This design was run with a modified .lib file in place of the original IHP SG13G2 PDK's. Gate delays, capacitances and power were changed (see the excerpt below), so these are not the results of the original IHP SG13G2. The PDK's .lef, .gds and wire RC files are unchanged.

## src/rtl/control.sv

```systemverilog
// control: Moore instruction-sequencing FSM for the Simple RISC Machine datapath.
// Waits for a start pulse, decodes opcode/op, then walks the datapath through
// operand reads, the ALU step, status update and register write-back.
// Outputs are registered: each edge loads the strobe pattern of the state being
// entered, so every output is a pure function of present_state.
`timescale 1ns/1ps
module control (
    input  logic       clk,
    input  logic       reset,
    input  logic       s,
    input  logic [2:0] opcode,
    input  logic [1:0] op,
    output logic [1:0] vsel,
    output logic       write,
    output logic       loada,
    output logic       loadb,
    output logic       asel,
    output logic       bsel,
    output logic       loadc,
    output logic       loads,
    output logic [2:0] nsel,
    output logic       w
);

    typedef enum logic [4:0] {
        st_wait         = 5'd0,
        st_decode       = 5'd1,
        st_getb         = 5'd2,
        st_geta         = 5'd3,
        st_and_add      = 5'd4,
        st_mvn_mov      = 5'd5,
        st_getstatus    = 5'd6,
        st_result_to_rd = 5'd7,
        st_movim_to_rn  = 5'd8
    } state_t;

    typedef struct packed {
        logic [1:0] vsel;
        logic       write;
        logic       loada;
        logic       loadb;
        logic       asel;
        logic       bsel;
        logic       loadc;
        logic       loads;
        logic [2:0] nsel;
        logic       w;
    } ctrl_t;

    localparam logic [2:0] OPC_MOVE = 3'b110;
    localparam logic [2:0] OPC_ALU  = 3'b101;

    localparam logic [1:0] OP_ADD   = 2'b00;
    localparam logic [1:0] OP_CMP   = 2'b01;
    localparam logic [1:0] OP_AND   = 2'b10;
    localparam logic [1:0] OP_MVN   = 2'b11;
    localparam logic [1:0] OP_MOVR  = 2'b00;
    localparam logic [1:0] OP_MOVI  = 2'b10;

    localparam logic [2:0] NSEL_NONE = 3'b000;
    localparam logic [2:0] NSEL_RN   = 3'b100;
    localparam logic [2:0] NSEL_RD   = 3'b010;
    localparam logic [2:0] NSEL_RM   = 3'b001;

    localparam logic [1:0] VSEL_C     = 2'b00;
    localparam logic [1:0] VSEL_IMM8  = 2'b10;

    state_t present_state;
    state_t next_state;
    ctrl_t  ctrl;

    // Strobe pattern asserted while sitting in a given state; anything not set is 0.
    function automatic ctrl_t ctrl_of(input state_t st);
        ctrl_t c;
        c = '0;
        case (st)
            st_wait: begin
                c.w = 1'b1;
            end
            st_geta: begin
                c.nsel  = NSEL_RN;
                c.loada = 1'b1;
            end
            st_getb: begin
                c.nsel  = NSEL_RM;
                c.loadb = 1'b1;
            end
            st_and_add: begin
                c.asel  = 1'b0;
                c.bsel  = 1'b0;
                c.loadc = 1'b1;
            end
            st_mvn_mov: begin
                // MOV Rd,Rm and MVN pass B through the ALU with A forced to zero
                c.asel  = 1'b1;
                c.bsel  = 1'b0;
                c.loadc = 1'b1;
            end
            st_getstatus: begin
                c.asel  = 1'b0;
                c.bsel  = 1'b0;
                c.loads = 1'b1;
            end
            st_result_to_rd: begin
                c.nsel  = NSEL_RD;
                c.vsel  = VSEL_C;
                c.write = 1'b1;
            end
            st_movim_to_rn: begin
                c.nsel  = NSEL_RN;
                c.vsel  = VSEL_IMM8;
                c.write = 1'b1;
            end
            default: begin
                c.nsel = NSEL_NONE;
            end
        endcase
        return c;
    endfunction

    // Next-state decode; opcode/op are held stable for the whole instruction.
    always_comb begin
        next_state = st_wait;
        case (present_state)
            st_wait: begin
                next_state = s ? st_decode : st_wait;
            end
            st_decode: begin
                if (opcode == OPC_MOVE && op == OP_MOVI)
                    next_state = st_movim_to_rn;
                else if (opcode == OPC_MOVE && op == OP_MOVR)
                    next_state = st_getb;
                else if (opcode == OPC_ALU && op == OP_MVN)
                    next_state = st_getb;
                else if (opcode == OPC_ALU)
                    next_state = st_geta;
                else
                    next_state = st_wait;
            end
            st_geta: begin
                next_state = st_getb;
            end
            st_getb: begin
                if (opcode == OPC_ALU && (op == OP_ADD || op == OP_AND))
                    next_state = st_and_add;
                else if (opcode == OPC_ALU && op == OP_CMP)
                    next_state = st_getstatus;
                else
                    next_state = st_mvn_mov;
            end
            st_and_add:      next_state = st_result_to_rd;
            st_mvn_mov:      next_state = st_result_to_rd;
            st_getstatus:    next_state = st_wait;
            st_result_to_rd: next_state = st_wait;
            st_movim_to_rn:  next_state = st_wait;
            default:         next_state = st_wait;
        endcase
    end

    // State register plus registered strobes for the state being entered;
    // reset aborts any instruction immediately, dropping a pending write.
    always_ff @(posedge clk or negedge reset) begin
        if (!reset) begin
            present_state <= st_wait;
            ctrl          <= ctrl_of(st_wait);
        end else begin
            present_state <= next_state;
            ctrl          <= ctrl_of(next_state);
        end
    end

    assign vsel  = ctrl.vsel;
    assign write = ctrl.write;
    assign loada = ctrl.loada;
    assign loadb = ctrl.loadb;
    assign asel  = ctrl.asel;
    assign bsel  = ctrl.bsel;
    assign loadc = ctrl.loadc;
    assign loads = ctrl.loads;
    assign nsel  = ctrl.nsel;
    assign w     = ctrl.w;

endmodule

```

## config.mk

```make
export PLATFORM = ihp-sg13g2
export DESIGN_NAME = control
export DESIGN_NICKNAME = d
export VERILOG_FILES = /design/src/rtl/control.sv
export SDC_FILE = /design/constraint.sdc
export NUM_CORES = 1
export LEC_CHECK = 0
export CORE_AREA = 18 18 81 84
export DETAILED_ROUTE_END_ITERATION = 6
export DIE_AREA = 0 0 99 102
export DONT_BUFFER_PORTS = 1
export LIB_FILES = /design/modified/sg13g2_stdcell_typ_1p20V_25C.lib
export SLEW_MARGIN = 20
export SYNTH_ARGS = -nofsm -noshare
export SYNTH_HDL_FRONTEND = slang
export SYNTH_SLANG_ARGS = --single-unit
```

## constraint.sdc

```tcl
create_clock -name clk -period 1.31 [get_ports clk]
set_input_delay 0.131 -clock clk [delete_from_list [all_inputs] [get_ports clk]]
set_output_delay 0.131 -clock clk [all_outputs]
set_load 0.05 [all_outputs]
```

## ihp-sg13g2_excerpts/config.mk

```make
# Some lines of ihp-sg13g2/config.mk
# A value set with ?= is a default, which the design's own settings replace.
export DONT_USE_CELLS += \
sg13g2_lgcp_1 \
sg13g2_sighold \
sg13g2_slgcp_1 \
sg13g2_dfrbp_2
export CORE_MARGIN ?= 17.5
export PLACE_DENSITY ?= 0.65
export MIN_ROUTING_LAYER    ?= Metal2
export MAX_ROUTING_LAYER    ?= Metal5
```

## ihp-sg13g2_excerpts/tech.lef

```lef
# Some lines of ihp-sg13g2/lef/sg13g2_tech.lef
LAYER Metal1
  TYPE ROUTING ;
  DIRECTION HORIZONTAL ;
  PITCH 0.42 ;
  WIDTH 0.16 ;
END Metal1
LAYER Metal2
  TYPE ROUTING ;
  DIRECTION VERTICAL ;
  PITCH 0.48 ;
  WIDTH 0.20 ;
END Metal2
LAYER Metal3
  TYPE ROUTING ;
  DIRECTION HORIZONTAL ;
  PITCH 0.42 ;
  WIDTH 0.20 ;
END Metal3
LAYER Metal4
  TYPE ROUTING ;
  DIRECTION VERTICAL ;
  PITCH 0.48 ;
  WIDTH 0.20 ;
END Metal4
LAYER Metal5
  TYPE ROUTING ;
  DIRECTION HORIZONTAL ;
  PITCH 0.42 ;
  WIDTH 0.20 ;
END Metal5
# Some lines of ihp-sg13g2/lef/sg13g2_stdcell.lef
SITE CoreSite
  CLASS CORE ;
  SIZE 0.48 BY 3.78 ;
END CoreSite
```

## ihp-sg13g2_excerpts/setRC.tcl

```tcl
# Some lines of ihp-sg13g2/setRC.tcl
# Resistance in kohm and capacitance in pF, per um of wire. Final timing uses extracted values instead.
set_layer_rc -layer Metal2 -resistance 2.53519E-03 -capacitance 1.69121E-04
set_layer_rc -layer Metal3 -resistance 1.54329E-03 -capacitance 1.82832E-04
set_layer_rc -layer Metal4 -resistance 6.31424E-04 -capacitance 1.66454E-04
set_layer_rc -layer Metal5 -resistance 6.84051E-04 -capacitance 8.57431E-05
set_wire_rc -signal -resistance 2.07259E-03 -capacitance 1.73072E-04
set_wire_rc -clock -resistance 2.48603E-03 -capacitance 1.44812E-04
```

## ihp-sg13g2_excerpts/modified/cells.lib

```liberty
/* Modified .lib (not the original IHP SG13G2 values) */
/* An excerpt, not the whole library; the values are the modified ones that the flow read. It holds,
   for a selection of cell families, the type with the most total area after synthesis of run 1.
   Some cells of the worst setup path after layout of run 1 are included. Some of that path's arcs
   have their delay table, with only the index points near the path's slews and loads. Where several
   tables fit an arc's edges, the slowest sets its delay; tables that set no delay on this path are
   left out. Further tables are examples, with their first few index points only. Other cells,
   attributes and tables are omitted. */
/* /design/modified/sg13g2_stdcell_typ_1p20V_25C.lib (modified) */
library (sg13g2_stdcell_typ_1p20V_25C) {
  delay_model : table_lookup;
  capacitive_load_unit (1,pf);
  leakage_power_unit : "1pW";
  time_unit : "1ns";
  voltage_unit : "1V";
  nom_voltage : 1.2;
  power_lut_template (POWER_7x7ds1) {
    variable_1 : input_transition_time;
    variable_2 : total_output_net_capacitance;
  }
  lu_table_template (TIMING_DELAY_7x7ds1) {
    variable_1 : input_net_transition;
    variable_2 : total_output_net_capacitance;
  }
  power_lut_template (passive_POWER_7x1ds1) {
    variable_1 : input_transition_time;
  }
  cell (sg13g2_a221oi_1) {
    area : 14.5152;
    cell_leakage_power : 140.492;
    pin (Y) {
      direction : "output";
      function : "!((A1*A2)+(B1*B2)+C1)";
      timing () {
        related_pin : "B2";
        timing_sense : negative_unate;
        timing_type : combinational;
        when : "(A1 * !A2 * B1 * !C1)";
        cell_rise (TIMING_DELAY_7x7ds1) {
          index_1 ("0.0186, 0.0966");
          index_2 ("0.001, 0.0234, 0.039");
          values ( \
            "0.112703, 0.322245, 0.466361", \
            "0.14308, 0.354469, 0.498935" \
          );
        }
      }
    }
    pin (A1) {
      direction : "input";
      capacitance : 0.00320387;
      rise_capacitance : 0.00317655;
      fall_capacitance : 0.0032312;
    }
    pin (A2) {
      direction : "input";
      capacitance : 0.00324267;
      rise_capacitance : 0.00329482;
      fall_capacitance : 0.00319053;
    }
    pin (B1) {
      direction : "input";
      capacitance : 0.00315849;
      rise_capacitance : 0.00314951;
      fall_capacitance : 0.00316748;
    }
    pin (B2) {
      direction : "input";
      capacitance : 0.00326224;
      rise_capacitance : 0.00333207;
      fall_capacitance : 0.00319242;
    }
    pin (C1) {
      direction : "input";
      capacitance : 0.00308437;
      rise_capacitance : 0.00316804;
      fall_capacitance : 0.0030007;
    }
  }
  cell (sg13g2_and2_1) {
    area : 9.072;
    cell_leakage_power : 154.123;
    pin (X) {
      direction : "output";
      function : "(A*B)";
    }
    pin (A) {
      direction : "input";
      capacitance : 0.00249171;
      rise_capacitance : 0.00249348;
      fall_capacitance : 0.00248993;
    }
    pin (B) {
      direction : "input";
      capacitance : 0.0024854;
      rise_capacitance : 0.00253771;
      fall_capacitance : 0.00243309;
    }
  }
  cell (sg13g2_and4_1) {
    area : 14.5152;
    pin (X) {
      direction : "output";
      function : "(A*B*C*D)";
      timing () {
        related_pin : "B";
        timing_sense : positive_unate;
        timing_type : combinational;
        cell_rise (TIMING_DELAY_7x7ds1) {
          index_1 ("0.0186, 0.0966, 0.174, 0.3294");
          index_2 ("0.001, 0.0234, 0.039");
          values ( \
            "0.154375, 0.255064, 0.309473", \
            "0.190026, 0.291059, 0.346039", \
            "0.218478, 0.321279, 0.376483", \
            "0.262675, 0.369048, 0.424676" \
          );
        }
      }
    }
    pin (A) {
      direction : "input";
      capacitance : 0.00232237;
      rise_capacitance : 0.00230927;
      fall_capacitance : 0.00233548;
    }
    pin (B) {
      direction : "input";
      capacitance : 0.00244587;
      rise_capacitance : 0.00247965;
      fall_capacitance : 0.00241208;
    }
    pin (C) {
      direction : "input";
      capacitance : 0.00244137;
      rise_capacitance : 0.00248427;
      fall_capacitance : 0.00239846;
    }
    pin (D) {
      direction : "input";
      capacitance : 0.00244917;
      rise_capacitance : 0.00250132;
      fall_capacitance : 0.002397;
    }
  }
  cell (sg13g2_buf_8) {
    area : 23.5872;
    cell_leakage_power : 408.687;
    pin (X) {
      direction : "output";
      function : "A";
      timing () {
        related_pin : "A";
        timing_sense : positive_unate;
        timing_type : combinational;
        cell_rise (TIMING_DELAY_7x7ds1) {
          index_1 ("0.0186, 0.0966, 0.174");
          index_2 ("0.001, 0.1872, 0.312");
          values ( \
            "0.0514008, 0.118414, 0.158772", \
            "0.0861842, 0.154279, 0.1945", \
            "0.108814, 0.178716, 0.21885" \
          );
        }
      }
      internal_power () {
        related_pin : "A";
        rise_power (POWER_7x7ds1) {
          index_1 ("0.0186, 0.0966");
          index_2 ("0.001, 0.1872");
          values ( \
            "0.0354298, 0.0394818", \
            "0.0347318, 0.0375357" \
          );
        }
      }
    }
    pin (A) {
      direction : "input";
      capacitance : 0.00736657;
      rise_capacitance : 0.00748961;
      fall_capacitance : 0.00724354;
    }
  }
  cell (sg13g2_dfrbpq_1) {
    area : 48.9888;
    cell_leakage_power : 347.151;
    pin (Q) {
      direction : "output";
      function : "IQ";
      timing () {
        related_pin : "CLK";
        timing_sense : non_unate;
        timing_type : rising_edge;
        cell_rise (TIMING_DELAY_7x7ds1) {
          index_1 ("0.0186, 0.0966");
          index_2 ("0.0234, 0.039");
          values ( \
            "0.234849, 0.280764", \
            "0.275284, 0.321322" \
          );
        }
      }
    }
    pin (CLK) {
      direction : "input";
      capacitance : 0.00299125;
      rise_capacitance : 0.0032069;
      fall_capacitance : 0.00273967;
      internal_power () {
        rise_power (passive_POWER_7x1ds1) {
          index_1 ("0.0186, 0.0966, 0.174");
          values ( \
            "0.0109363, 0.0105539, 0.01058" \
          );
        }
      }
    }
    pin (D) {
      direction : "input";
      capacitance : 0.00153319;
      rise_capacitance : 0.00152229;
      fall_capacitance : 0.0015441;
    }
    pin (RESET_B) {
      direction : "input";
      capacitance : 0.00549359;
      rise_capacitance : 0.00550432;
      fall_capacitance : 0.00548465;
    }
    ff (IQ,IQN) {
      clear : "RESET_B'";
      clocked_on : "CLK";
      next_state : "D";
    }
  }
  cell (sg13g2_inv_1) {
    area : 5.4432;
    cell_leakage_power : 40.322;
    pin (Y) {
      direction : "output";
      function : "!(A)";
      timing () {
        related_pin : "A";
        timing_sense : negative_unate;
        timing_type : combinational;
        cell_rise (TIMING_DELAY_7x7ds1) {
          index_1 ("0.0186, 0.0966");
          index_2 ("0.001, 0.0234, 0.039");
          values ( \
            "0.0168631, 0.0696155, 0.105072", \
            "0.0326634, 0.104451, 0.14132" \
          );
        }
      }
    }
    pin (A) {
      direction : "input";
      capacitance : 0.00243733;
      rise_capacitance : 0.00248132;
      fall_capacitance : 0.00239335;
    }
  }
  cell (sg13g2_nand2b_1) {
    area : 9.072;
    cell_leakage_power : 92.605;
    pin (Y) {
      direction : "output";
      function : "!(!A_N*B)";
      timing () {
        related_pin : "A_N";
        timing_sense : positive_unate;
        timing_type : combinational;
        cell_rise (TIMING_DELAY_7x7ds1) {
          index_1 ("0.0186, 0.0966");
          index_2 ("0.001, 0.0234, 0.039");
          values ( \
            "0.0406301, 0.0916991, 0.125646", \
            "0.0666441, 0.118158, 0.152251" \
          );
        }
      }
      internal_power () {
        related_pin : "B";
        rise_power (POWER_7x7ds1) {
          index_1 ("0.0186, 0.0966");
          index_2 ("0.001, 0.0234, 0.039");
          values ( \
            "0.00272969, 0.00293427, 0.00289926", \
            "0.00253639, 0.00275803, 0.00279031" \
          );
        }
      }
    }
    pin (A_N) {
      direction : "input";
      capacitance : 0.0024664;
      rise_capacitance : 0.00249931;
      fall_capacitance : 0.00243349;
    }
    pin (B) {
      direction : "input";
      capacitance : 0.00332791;
      rise_capacitance : 0.00345808;
      fall_capacitance : 0.00319774;
    }
  }
  cell (sg13g2_nor2_1) {
    area : 7.2576;
    cell_leakage_power : 91.2159;
    pin (Y) {
      direction : "output";
      function : "!(A+B)";
    }
    pin (A) {
      direction : "input";
      capacitance : 0.00367922;
      rise_capacitance : 0.00364474;
      fall_capacitance : 0.00371371;
    }
    pin (B) {
      direction : "input";
      capacitance : 0.00353206;
      rise_capacitance : 0.00362125;
      fall_capacitance : 0.00344286;
    }
  }
  cell (sg13g2_nor3_1) {
    area : 9.072;
    pin (Y) {
      direction : "output";
      function : "!(A+B+C)";
      timing () {
        related_pin : "C";
        timing_sense : negative_unate;
        timing_type : combinational;
        cell_fall (TIMING_DELAY_7x7ds1) {
          index_1 ("0.0186, 0.0966");
          index_2 ("0.001, 0.0234, 0.039");
          values ( \
            "0.0224323, 0.0689086, 0.100121", \
            "0.044578, 0.112276, 0.146336" \
          );
        }
      }
    }
    pin (A) {
      direction : "input";
      capacitance : 0.00364329;
      rise_capacitance : 0.00359386;
      fall_capacitance : 0.0036927;
    }
    pin (B) {
      direction : "input";
      capacitance : 0.00365693;
      rise_capacitance : 0.00364531;
      fall_capacitance : 0.00366857;
    }
    pin (C) {
      direction : "input";
      capacitance : 0.0035075;
      rise_capacitance : 0.00360118;
      fall_capacitance : 0.00341382;
    }
  }
  cell (sg13g2_o21ai_1) {
    area : 9.072;
    cell_leakage_power : 75.984;
    pin (Y) {
      direction : "output";
      function : "!((A1+A2)*B1)";
      timing () {
        related_pin : "A1";
        timing_sense : negative_unate;
        timing_type : combinational;
        cell_rise (TIMING_DELAY_7x7ds1) {
          index_1 ("0.0186, 0.0966, 0.174");
          index_2 ("0.001, 0.0234, 0.039");
          values ( \
            "0.0454522, 0.152066, 0.225069", \
            "0.0648368, 0.174102, 0.247297", \
            "0.0774411, 0.19296, 0.266423" \
          );
        }
      }
    }
    pin (A1) {
      direction : "input";
      capacitance : 0.00421444;
      rise_capacitance : 0.00433023;
      fall_capacitance : 0.00409865;
    }
    pin (A2) {
      direction : "input";
      capacitance : 0.00417575;
      rise_capacitance : 0.00440942;
      fall_capacitance : 0.00394207;
    }
    pin (B1) {
      direction : "input";
      capacitance : 0.00401204;
      rise_capacitance : 0.00412453;
      fall_capacitance : 0.00389955;
    }
  }
  cell (sg13g2_or2_1) {
    area : 9.072;
    cell_leakage_power : 111.448;
    pin (X) {
      direction : "output";
      function : "(A+B)";
      timing () {
        related_pin : "A";
        timing_sense : positive_unate;
        timing_type : combinational;
        cell_rise (TIMING_DELAY_7x7ds1) {
          index_1 ("0.0186, 0.0966, 0.174");
          index_2 ("0.001, 0.0234");
          values ( \
            "0.069331, 0.150479", \
            "0.115042, 0.196834", \
            "0.144521, 0.227383" \
          );
        }
      }
    }
    pin (A) {
      direction : "input";
      capacitance : 0.00212313;
      rise_capacitance : 0.002115;
      fall_capacitance : 0.00213124;
    }
    pin (B) {
      direction : "input";
      capacitance : 0.00197552;
      rise_capacitance : 0.00202011;
      fall_capacitance : 0.00193093;
    }
  }
  cell (sg13g2_tielo) {
    area : 7.2576;
    cell_leakage_power : 64.7898;
    pin (L_LO) {
      direction : "output";
      function : "0";
    }
  }
}
```

(results with the modified .lib)
## Use of the excerpt's cells after synthesis of run 1

Cells by type:

| cell type | number | area of all instances (um^2) |
|---|---|---|
| dfrbpq_1 | 13 | 636.9 |
| buf_8 | 2 | 47.2 |
| nand2b_1 | 5 | 45.4 |
| and2_1 | 4 | 36.3 |
| nor2_1 | 5 | 36.3 |
| a221oi_1 | 2 | 29.0 |
| and4_1 | 2 | 29.0 |
| nor3_1 | 3 | 27.2 |
| o21ai_1 | 2 | 18.1 |
| or2_1 | 2 | 18.1 |
| inv_1 | 2 | 10.9 |
| tielo | 1 | 7.3 |
| types not in the excerpt (8) | 16 | 143.3 |
| all cells | 59 | 1085.0 |

## Slew, load and delay along the final worst setup path of run 1

Extracted parasitics: loads include the wires, and delays are computed at the effective capacitance, not at the whole load.

- Path kind: flip-flop to flip-flop
- Clock arrival at the launching flip-flop: 0.1563 ns

Arc by arc:

| cell type | arc | transitions | wire delay to the input (ns) | slew at the input (ns) | fanout | output load (pF) | arc delay (ns) | arrival at the output (ns) |
|---|---|---|---|---|---|---|---|---|
| dfrbpq_1 | CLK to Q | rise to rise | 0.0000 | 0.0648 | 8 | 0.0358 | 0.2952 | 0.4515 |
| and4_1 | B to X | rise to rise | 0.0005 | 0.1596 | 1 | 0.0050 | 0.2312 | 0.6832 |
| nor3_1 | C to Y | rise to fall | 0.0000 | 0.0569 | 1 | 0.0049 | 0.0432 | 0.7265 |
| a221oi_1 | B2 to Y | fall to rise | 0.0001 | 0.0516 | 4 | 0.0175 | 0.2806 | 1.0071 |
| and2_1 | A to X | rise to rise | 0.0004 | 0.2898 | 1 | 0.0022 | 0.1765 | 1.1840 |

- Data arrival time: 1.1840 ns
- Required time: 1.3467 ns
- Setup slack: 0.1626 ns

(results with the modified .lib)
==> results.txt, run 1 <==
----------------------------------------------------
[Status]
  Result of the run ... finished, final reports clean

[Cells and area]
  Non-Filler Instances ... 59
  Post-route cell area ... 1070 um^2
  Ant. Diodes ... 0
  End-of-flow core utilization ... 26.6%
  Growth of design area from synthesis to finish ... -1.84%
  Leading cell types in the layout, fill and taps excluded ... dfrbpq_1, nor2_1, nand2b_1, and2_1, nand2_1
  # nets final ... 68
  Most frequent standard cell in the layout excluding fill and tap cells ... dfrbpq_1
  # fillers ... 284
  Ratio of cells with drive above 1 in the final layout ... 10.2%

[Worst setup path]
  Cell chain of the critical path ... and4_1 > nor3_1 > a221oi_1 > and2_1
  Start of the worst register-to-register path ... present_state[1]$_DFF_PN0_
  Reg-to-Reg End ... nsel[0]$_DFF_PN0_
  Crit path max fanout ... 8
  Slowest stage cell, crit path ... dfrbpq_1
  Kind of start point of the critical path ... flop
  Max incr delay on CP ... 0.30 ns
  Worst r2r path cells ... 4
  Critical path type ... reg2reg
  Reg2reg setup slack ... 0.16 ns
  Required time at the worst-slack endpoint ... 1.35 ns
  Launch point of the critical path ... present_state[1]$_DFF_PN0_
  CP endpoint kind ... flop
  Data arrival, critical path ... 1.18 ns

[STA]
  Final setup violation count ... 0
  Transition at the pin with the smallest max-transition slack ... 0.451 ns
  Post-route clock period utilization ... 87.6%
  Smallest setup slack after layout ... 0.163 ns
  Max Clock Freq ... 872 MHz
  Post-Route Setup TNS ... 0 ns
  Number of max-fanout violations in the final report ... 0
  Worst Hold Margin ... 0.0576 ns
  Rel. slew slack ... 82.0%
  Unrepaired setup endpoints after global routing ... no
  Final critical path time including I/O delays and setup ... 1.15 ns
  Final slew viol count ... 0
  Hold Vio Cnt, Final ... 0
  Setup Skew ... 0.000721 ns

[Floorplanning]
  Die ar. ... 10100 um^2
  Tapcell count ... 0
  Core region area ... 4010 um^2
  Number of cell rows ... 17
  DIE HEIGHT ... 102 um
  Starting Density ... 27.1%
  I/O Pins ... 21
  Chip width ... 99 um

[Yosys]
  Number of library cell types mapped by synthesis ... 20
  Total of flip-flops plus latches after synthesis ... 13
  Syn avg cell area ... 18.4 um^2
  Post-synthesis sequential area ratio ... 58.7%
  Number of standard cells after synthesis ... 59
  Warning count from the yosys run ... 1
  Post-Synthesis Cell Area ... 1090 um^2

[Clock tree]
  Gates resized, CTS repair ... 0
  Clock sink count ... 13
  Clock Path Buffers ... 2
  Clock root buffer ... buf_2
  Clock slew at reported path FFs ... 0.06 ns
  CTS tree ... done
  Number of setup buffers added after CTS ... 0
  Skew-Pair Late Insertion Delay ... 0.16 ns
  Maximum level of the CTS H-tree ... 1
  Number of buffers inserted during clock tree synthesis ... 3
  Cts hold-fix bufs ... 0

[Place]
  Placed Cells incl. Taps ... 55
  DP Worst Slack ... 0.207 ns
  Dpl cell area ... 1020 um^2
  HPWL after detailed placement ... 1.28 mm
  GPL Wtd Cong ... 0.505
  Number of input and output port buffers inserted ... 0

[Hold path]
  Cell count of the worst hold path ... 2
  Worst min-delay path class ... in2reg
  Hold wc startpoint ... op[0]
  Destination of the worst hold path ... loads$_DFF_PN0_

[Global routing]
  First-pass GRT wire length ... 2.43 mm
  Via count of the first global-routing pass ... 402
  Total Routing Usage GR ... 2.34%
  Global route overflow ... 0
  Antenna violations before repair ... 0
  Pin count of the biggest net entering global routing ... 14

[Pwr]
  Maximum VDD drop ... 5.74 mV
  Leakage power of the design ... 203 nW
  Power per Cell Area ... 1180 nW/um^2
  Overall Power ... 1.26 mW

[Routing]
  1st-iter DRT viols ... 41
  Antenna viol nets, final ... 0
  Final WL ... 1.64 mm
  Remaining design rule violation count ... 0
  First-pass iteration count of the detailed router ... 5
  Detail-routed via count per cell ... 6.54
  DR WL/cell ... 27.8 um
  Routed via count ... 386

[Flow run]
  Number of max-cap violations ... 0

----------------------------------------------------
## sequential cells by signal, summed over array words and instances, names as in the netlist
register and flops:
nsel 3, present_state 3, asel 1, loada 1, loadc 1, loads 1
vsel 1, w 1, write 1
## cells in the mapped netlist
master | instances | share of area [%]
buf_8 | 2 | 4.3
and4_1 | 2 | 2.7
nand3_1 | 2 | 1.7
or2_1 | 2 | 1.7
buf_1 | 4 | 2.7
nor4_1 | 1 | 1.0
nor2_1 | 5 | 3.3
a21oi_1 | 1 | 0.84
inv_1 | 2 | 1.0
nor3_1 | 3 | 2.5
nor2b_1 | 1 | 0.84
tielo | 1 | 0.67
o21ai_1 | 2 | 1.7
dfrbpq_1 | 13 | 59
a221oi_1 | 2 | 2.7
and2_1 | 4 | 3.3
nor2b_2 | 2 | 2.3
nand2b_1 | 5 | 4.2
nand2_1 | 4 | 2.7
nand3b_1 | 1 | 1.2
## per-layer routing
layer   vias to the layer above  wire length [um]  GRT usage (%)
Metal5                        -                 0              0
Metal4                        0                10         0.0470
Metal3                        8               938           4.46
Metal2                      179               693           4.84
Metal1                      199                 -              -
## worst max-delay path: cells and delay by family (launching register included)
kind	cells	cell delay, ns
simple gates	3	0.45
flops	1	0.30
compound gates	1	0.28
## power breakdown
part | internal [mW] | switching [mW]
Sequential | 0.691 | 0.170
Clock | 0.0703 | 0.0781
Combinational | 0.127 | 0.124
Total | 0.888 | 0.372
## cell families (layout without fill, tap and decap cells)
group                  count (synthesis)  after routing  share of synthesized area, %
DFF                                   13             13                          58.7
other                                  1              2                         0.669
and+or+nand+nor                       32             32                          27.4
AOI/OAI and AO/OA                      5              5                          5.18
buffers and inverters                  8              7                          8.03
## layout make-up
cell class                      instances  area (um^2)  area share, %
Sequential cell                        13          637           59.8
Tie cell                                2         14.5           1.36
Timing Repair Buffer                    1         7.26          0.681
Multi-Input combinational cell         37          354           33.2
Clock buffer                            4         41.7           3.92
Inverter                                2         10.9           1.02
## worst max path at each step
stage               cells past startpoint  slack (ns)           endpoint
floorplan                               5        0.36  nsel[0]$_DFF_PN0_
global placement                        4        0.26  nsel[0]$_DFF_PN0_
detailed placement                      4        0.21  nsel[0]$_DFF_PN0_
CTS                                     4        0.17  nsel[0]$_DFF_PN0_
global route                            4        0.12  nsel[0]$_DFF_PN0_
finish                                  4        0.16  nsel[0]$_DFF_PN0_
No activity file was read; power rests on OpenSTA's default activity.
==> run 2: changes to the inputs <==
--- a/config.mk
+++ b/config.mk
@@ -7,7 +7,8 @@
 export LEC_CHECK = 0
-export CORE_AREA = 18 18 81 84
+export CORE_AREA = 20 20 83 86
 export DETAILED_ROUTE_END_ITERATION = 6
-export DIE_AREA = 0 0 99 102
+export DIE_AREA = 0 0 103 106
 export DONT_BUFFER_PORTS = 1
 export LIB_FILES = /design/modified/sg13g2_stdcell_typ_1p20V_25C.lib
+export PLACE_DENSITY_LB_ADDON = 0.25
 export SLEW_MARGIN = 20
==> constraint.sdc (replaced) <==
create_clock -name clk -period 1.31 [get_ports clk]
set_input_delay 0.3275 -clock clk [delete_from_list [all_inputs] [get_ports clk]]
set_output_delay 0.3275 -clock clk [all_outputs]
set_load 0.05 [all_outputs]
(results with the modified .lib)
==> run 2 against run 1 <==
Compared with the run above:
- register-to-register slack gained 0.09 ns
- clock skew increased by 0.0065 ns
- sequential share of layout area decreased by 0.80 points
- worst setup slack gained 0.088 ns
- sequential power hardly changed
- die area rose by 8.1%
- cell area grew 1.4%
- clock power is essentially flat
- combinational power up 7%
- sequential cell count unchanged
- count of clock-buffer cells in the layout did not move
- global-route usage barely moved
- largest cell class unchanged
- largest power group unchanged
==> results.txt, run 2 (synthesis results as in run 1) <==
----------------------------------------------------
[Routing]
  Metal4 routed WL ... 0 um
  Final WL ... 1.72 mm
  Routed length on Metal3 ... 1.09 mm
  Remaining design rule violation count ... 0
  Antenna viol nets, final ... 0
  Metal2 Routed Length ... 633 um
  DR WL/cell ... 28.2 um
  First-pass iteration count of the detailed router ... 4
  Detail-routed via count per cell ... 6.33
  Routed via count ... 386
  1st-iter DRT viols ... 11

[STA]
  Hold Vio Cnt, Final ... 0
  Post-route clock period utilization ... 80.9%
  Rel. slew slack ... 82.3%
  Transition at the pin with the smallest max-transition slack ... 0.445 ns
  Post-Route Setup TNS ... 0 ns
  Final slew viol count ... 0
  Setup Skew ... 0.00718 ns
  Worst Hold Margin ... 0.255 ns
  Final critical path time including I/O delays and setup ... 1.06 ns
  Max Clock Freq ... 944 MHz
  Unrepaired setup endpoints after global routing ... no
  Final setup violation count ... 0
  Number of max-fanout violations in the final report ... 0

[Pwr]
  Leakage power of the design ... 186 nW
  Power per Cell Area ... 1180 nW/um^2
  Maximum VDD drop ... 2.22 mV

[Floorplanning]
  Die ar. ... 10900 um^2
  DIE HEIGHT ... 106 um
  Number of cell rows ... 16
  I/O Pins ... 21
  Core region area ... 3770 um^2
  Tapcell count ... 0
  Chip width ... 103 um
  Starting Density ... 28.7%

[Cells and area]
  Growth of design area from synthesis to finish ... -0.501%
  Footprint of the multi-input gates ... 354 um^2
  Ant. Diodes ... 0
  Area taken by flip-flops and latches ... 637 um^2
  # nets final ... 70
  Most frequent standard cell in the layout excluding fill and tap cells ... dfrbpq_1
  # fillers ... 265
  Leading cell types in the layout, fill and taps excluded ... dfrbpq_1, nor2_1, nand2b_1, and2_1, nand2_1
  Post-route cell area ... 1080 um^2
  End-of-flow core utilization ... 28.6%
  Ratio of cells with drive above 1 in the final layout ... 9.84%

[Global routing]
  Pin count of the biggest net entering global routing ... 14
  First-pass GRT wire length ... 2.58 mm
  Antenna violations before repair ... 0
  Global route overflow ... 0
  Total Routing Usage GR ... 2.32%
  Via count of the first global-routing pass ... 412

[Clock tree]
  Clock sink count ... 13
  Gates resized, CTS repair ... 0
  CTS tree ... done
  Cts hold-fix bufs ... 0
  Maximum level of the CTS H-tree ... 1
  Skew-Pair Late Insertion Delay ... 0.16 ns
  Clock root buffer ... buf_2
  Number of setup buffers added after CTS ... 0
  Number of buffers inserted during clock tree synthesis ... 3
  Clock slew at reported path FFs ... 0.07 ns
  Clock Path Buffers ... 2

[Status]
  Result of the run ... finished, final reports clean

[Worst setup path]
  CP endpoint kind ... flop
  Crit path max fanout ... 8
  Reg2reg setup slack ... 0.25 ns
  Critical path type ... reg2reg
  Required time at the worst-slack endpoint ... 1.35 ns
  Worst r2r path cells ... 5
  Kind of start point of the critical path ... flop
  Data arrival, critical path ... 1.10 ns

[Place]
  GPL Wtd Cong ... 0.524
  Dpl cell area ... 1040 um^2
  Number of input and output port buffers inserted ... 0
  HPWL after detailed placement ... 1.35 mm

[Hold path]
  Worst min-delay path class ... in2reg
  Cell count of the worst hold path ... 2

[Flow run]
  Number of max-cap violations ... 0

----------------------------------------------------
-- run 2: power breakdown --
part / total, mW / switching (mW) / internal (mW)
Sequential: 0.860 / 0.170 / 0.690
Clock: 0.151 / 0.0805 / 0.0704
Combinational: 0.267 / 0.128 / 0.139
Total: 1.28 / 0.379 / 0.899
-- run 2: critical path, cell delays in order (launching register included) --
cell and delay [ns]:
dfrbpq_1 0.30, and4_1 0.23, nor3_1 0.05, a221oi_1 0.18, buf_1 0.12, nand2b_1 0.06
-- run 2: routing by layer --
| layer | up-vias | GRT usage (%) | part of all wire [%] |
|---|---|---|---|
| Metal5 | - | 0 | 0 |
| Metal4 | 0 | 0 | 0 |
| Metal3 | 2 | 4.97 | 63 |
| Metal2 | 181 | 4.14 | 37 |
| Metal1 | 203 | - | - |
-- run 2: final timing paths --
path / start / to
max in group asynchronous: reset / vsel[1]$_DFF_PN0_
hold reg to reg: present_state[0]$_DFF_PN0_ / loads$_DFF_PN0_
min in group asynchronous: reset / w$_DFF_PN1_
setup reg to reg: present_state[1]$_DFF_PN0_ / w$_DFF_PN1_
setup / recovery: present_state[1]$_DFF_PN0_ / w$_DFF_PN1_
hold / removal: op[0] / loads$_DFF_PN0_
-- run 2: area by class of cell --
class / instances / area share, %
multi-input cells: 37 / 32.8
repair buffers: 3 / 2.02
flip-flops and latches: 13 / 59.0
tie cells: 2 / 1.34
inverters: 2 / 1.01
clock buffers: 4 / 3.87
-- run 2: per-stage QoR --
stage / instances / power [mW] / setup slack, ns
6_report: 61 / 1.28 / 0.250
4_1_cts: 61 / 1.29 / 0.240
5_1_grt: 61 / 1.34 / 0.194
3_5_place_dp: 57 / 1.14 / 0.141
2_1_floorplan: 60 / 1.13 / 0.163
3_3_place_gp: 57 / 1.14 / 0.149
==> run 3: changes to the inputs <==
clock period = 0.9 ns   (was 1.31 ns; I/O delays follow)
(results with the modified .lib)
==> run 3 against run 2 <==
Compared with the run above:
- core utilization increased by 5.2 points
- worst hold slack got worse by 0.10 ns
- first-iteration DRC count increased to 2.7 times the previous value
- the flow now finishes with violations (negative setup slack)
- largest power group unchanged
- cell area increased by 18%
- sequential power increased by 41%
- worst setup slack got worse by 0.26 ns
- non-clock buffer count increased by 21
==> results.txt, run 3 (synthesis results as in run 1) <==
----------------------------------------------------
[Routing]
  1st-iter DRT viols ... 30
  DR WL/cell ... 23.8 um
  Metal2 Routed Length ... 880 um
  Remaining design rule violation count ... 0
  Routed via count ... 448
  First-pass iteration count of the detailed router ... 4
  Routed length on Metal3 ... 1.05 mm
  Final WL ... 1.95 mm
  Metal4 routed WL ... 21 um
  Detail-routed via count per cell ... 5.46
  Antenna viol nets, final ... 0

[STA]
  Post-Route Setup TNS ... -0.0219 ns
  Transition at the pin with the smallest max-transition slack ... 0.234 ns
  Hold Vio Cnt, Final ... 0
  Final setup violation count ... 3
  Final slew viol count ... 0
  Max Clock Freq ... 1100 MHz
  Rel. slew slack ... 90.7%
  Post-route clock period utilization ... 101%
  Final critical path time including I/O delays and setup ... 0.909 ns
  Worst Hold Margin ... 0.151 ns
  Number of max-fanout violations in the final report ... 0
  Setup Skew ... 0.00396 ns
  Smallest setup slack after layout ... -0.00938 ns
  Unrepaired setup endpoints after global routing ... yes

[Worst setup path]
  Reg-to-Reg End ... w$_DFF_PN1_
  Critical path type ... reg2reg
  Kind of start point of the critical path ... flop
  Required time at the worst-slack endpoint ... 0.94 ns
  Reg2reg setup slack ... -0.009 ns
  Crit path max fanout ... 4
  Data arrival, critical path ... 0.95 ns
  Start of the worst register-to-register path ... present_state[0]$_DFF_PN0_
  Worst r2r path cells ... 5
  CP endpoint kind ... flop
  Worst setup path endpoint ... w$_DFF_PN1_
  Launch point of the critical path ... present_state[0]$_DFF_PN0_

[Global routing]
  Total Routing Usage GR ... 2.62%
  Antenna violations before repair ... 0
  Pin count of the biggest net entering global routing ... 14
  First-pass GRT wire length ... 2.94 mm
  Global route overflow ... 0
  Via count of the first global-routing pass ... 476

[Floorplanning]
  I/O Pins ... 21
  Tapcell count ... 0
  Starting Density ... 28.7%
  Die ar. ... 10900 um^2
  Chip width ... 103 um
  DIE HEIGHT ... 106 um
  Number of cell rows ... 16
  Core region area ... 3770 um^2

[Clock tree]
  Number of buffers inserted during clock tree synthesis ... 3
  Clock root buffer ... buf_2
  Cts hold-fix bufs ... 0
  CTS tree ... done
  Skew-Pair Late Insertion Delay ... 0.15 ns
  Clock sink count ... 13
  Maximum level of the CTS H-tree ... 1
  Clock Path Buffers ... 2
  Clock slew at reported path FFs ... 0.07 ns

[Flow run]
  Number of max-cap violations ... 0

[Pwr]
  Leakage power of the design ... 174 nW
  Maximum VDD drop ... 12.0 mV
  Power per Cell Area ... 1620 nW/um^2
  Overall Power ... 2.07 mW

[Place]
  HPWL after detailed placement ... 1.54 mm
  Number of input and output port buffers inserted ... 0
  Placed Cells incl. Taps ... 74
  GPL Wtd Cong ... 0.517
  Dpl cell area ... 1170 um^2

[Status]
  Result of the run ... finished, violations left
  Violated checks ... negative setup slack

[Cells and area]
  # fillers ... 254
  Ant. Diodes ... 0
  Post-route cell area ... 1280 um^2
  Ratio of cells with drive above 1 in the final layout ... 20.7%
  Non-Filler Instances ... 82
  Most frequent standard cell in the layout excluding fill and tap cells ... buf_1
  Growth of design area from synthesis to finish ... 17.6%
  # nets final ... 91
  Leading cell types in the layout, fill and taps excluded ... buf_1, dfrbpq_1, buf_2, nand2b_1

[Hold path]
  Worst min-delay path class ... in2reg

----------------------------------------------------
==> run 3: worst max-delay path: stages (launching register included) <==
cell,delay (ns)
dfrbpq_2,0.24
and4_1,0.18
nor3_1,0.05
a221oi_1,0.16
buf_2,0.12
nand2b_1,0.05
==> run 3: power by group <==
| part | internal (mW) | switching (mW) |
|---|---|---|
| clock | 0.102 | 0.112 |
| sequential | 1.02 | 0.195 |
| combinational | 0.335 | 0.306 |
| total | 1.46 | 0.613 |
==> run 3: routing by layer <==
layer   GRT usage [%]  part of all wire [%]
Metal5              0                     0
Metal4              0                   1.1
Metal3           4.87                    54
Metal2           5.70                    45
==> run 3: timing repair <==
item / 4_1_cts / 5_1_grt
gates resized for setup: 3 / 6
hold endpoints to repair: 0 / 0
setup buffers: 2 / 2
setup endpoints to repair: 4 / 7
pin swaps: 4 / 3
==> run 3: worst min path at each step <==
stage	from	endpoint	slack, ns	cells past startpoint
after floorplan	op[0]	loads$_DFF_PN0_	0.31	2
after global placement	op[0]	loads$_DFF_PN0_	0.32	2
after detailed placement	op[0]	loads$_DFF_PN0_	0.32	2
after CTS	op[0]	loads$_DFF_PN0_	0.15	2
after global routing	op[0]	loads$_DFF_PN0_	0.14	2
final	op[0]	loads$_DFF_PN0_	0.15	2
==> run 3: area by class of cell <==
type | count | area, um^2 | area share [%]
timing repair buffer | 24 | 187 | 14.7
sequential | 13 | 642 | 50.4
multi-input combinational | 37 | 379 | 29.7
clock buffer | 4 | 41.7 | 3.27
tie | 2 | 14.5 | 1.14
inverter | 2 | 10.9 | 0.853
==> run 3: metrics by stage <==
step	worst slack [ns]	utilization (%)
global placement	-0.106	30.9
finish	-0.00938	33.8
global route	-0.0740	33.8
floorplan	-0.124	-
detailed placement	-0.127	30.9
CTS	-0.0148	32.8
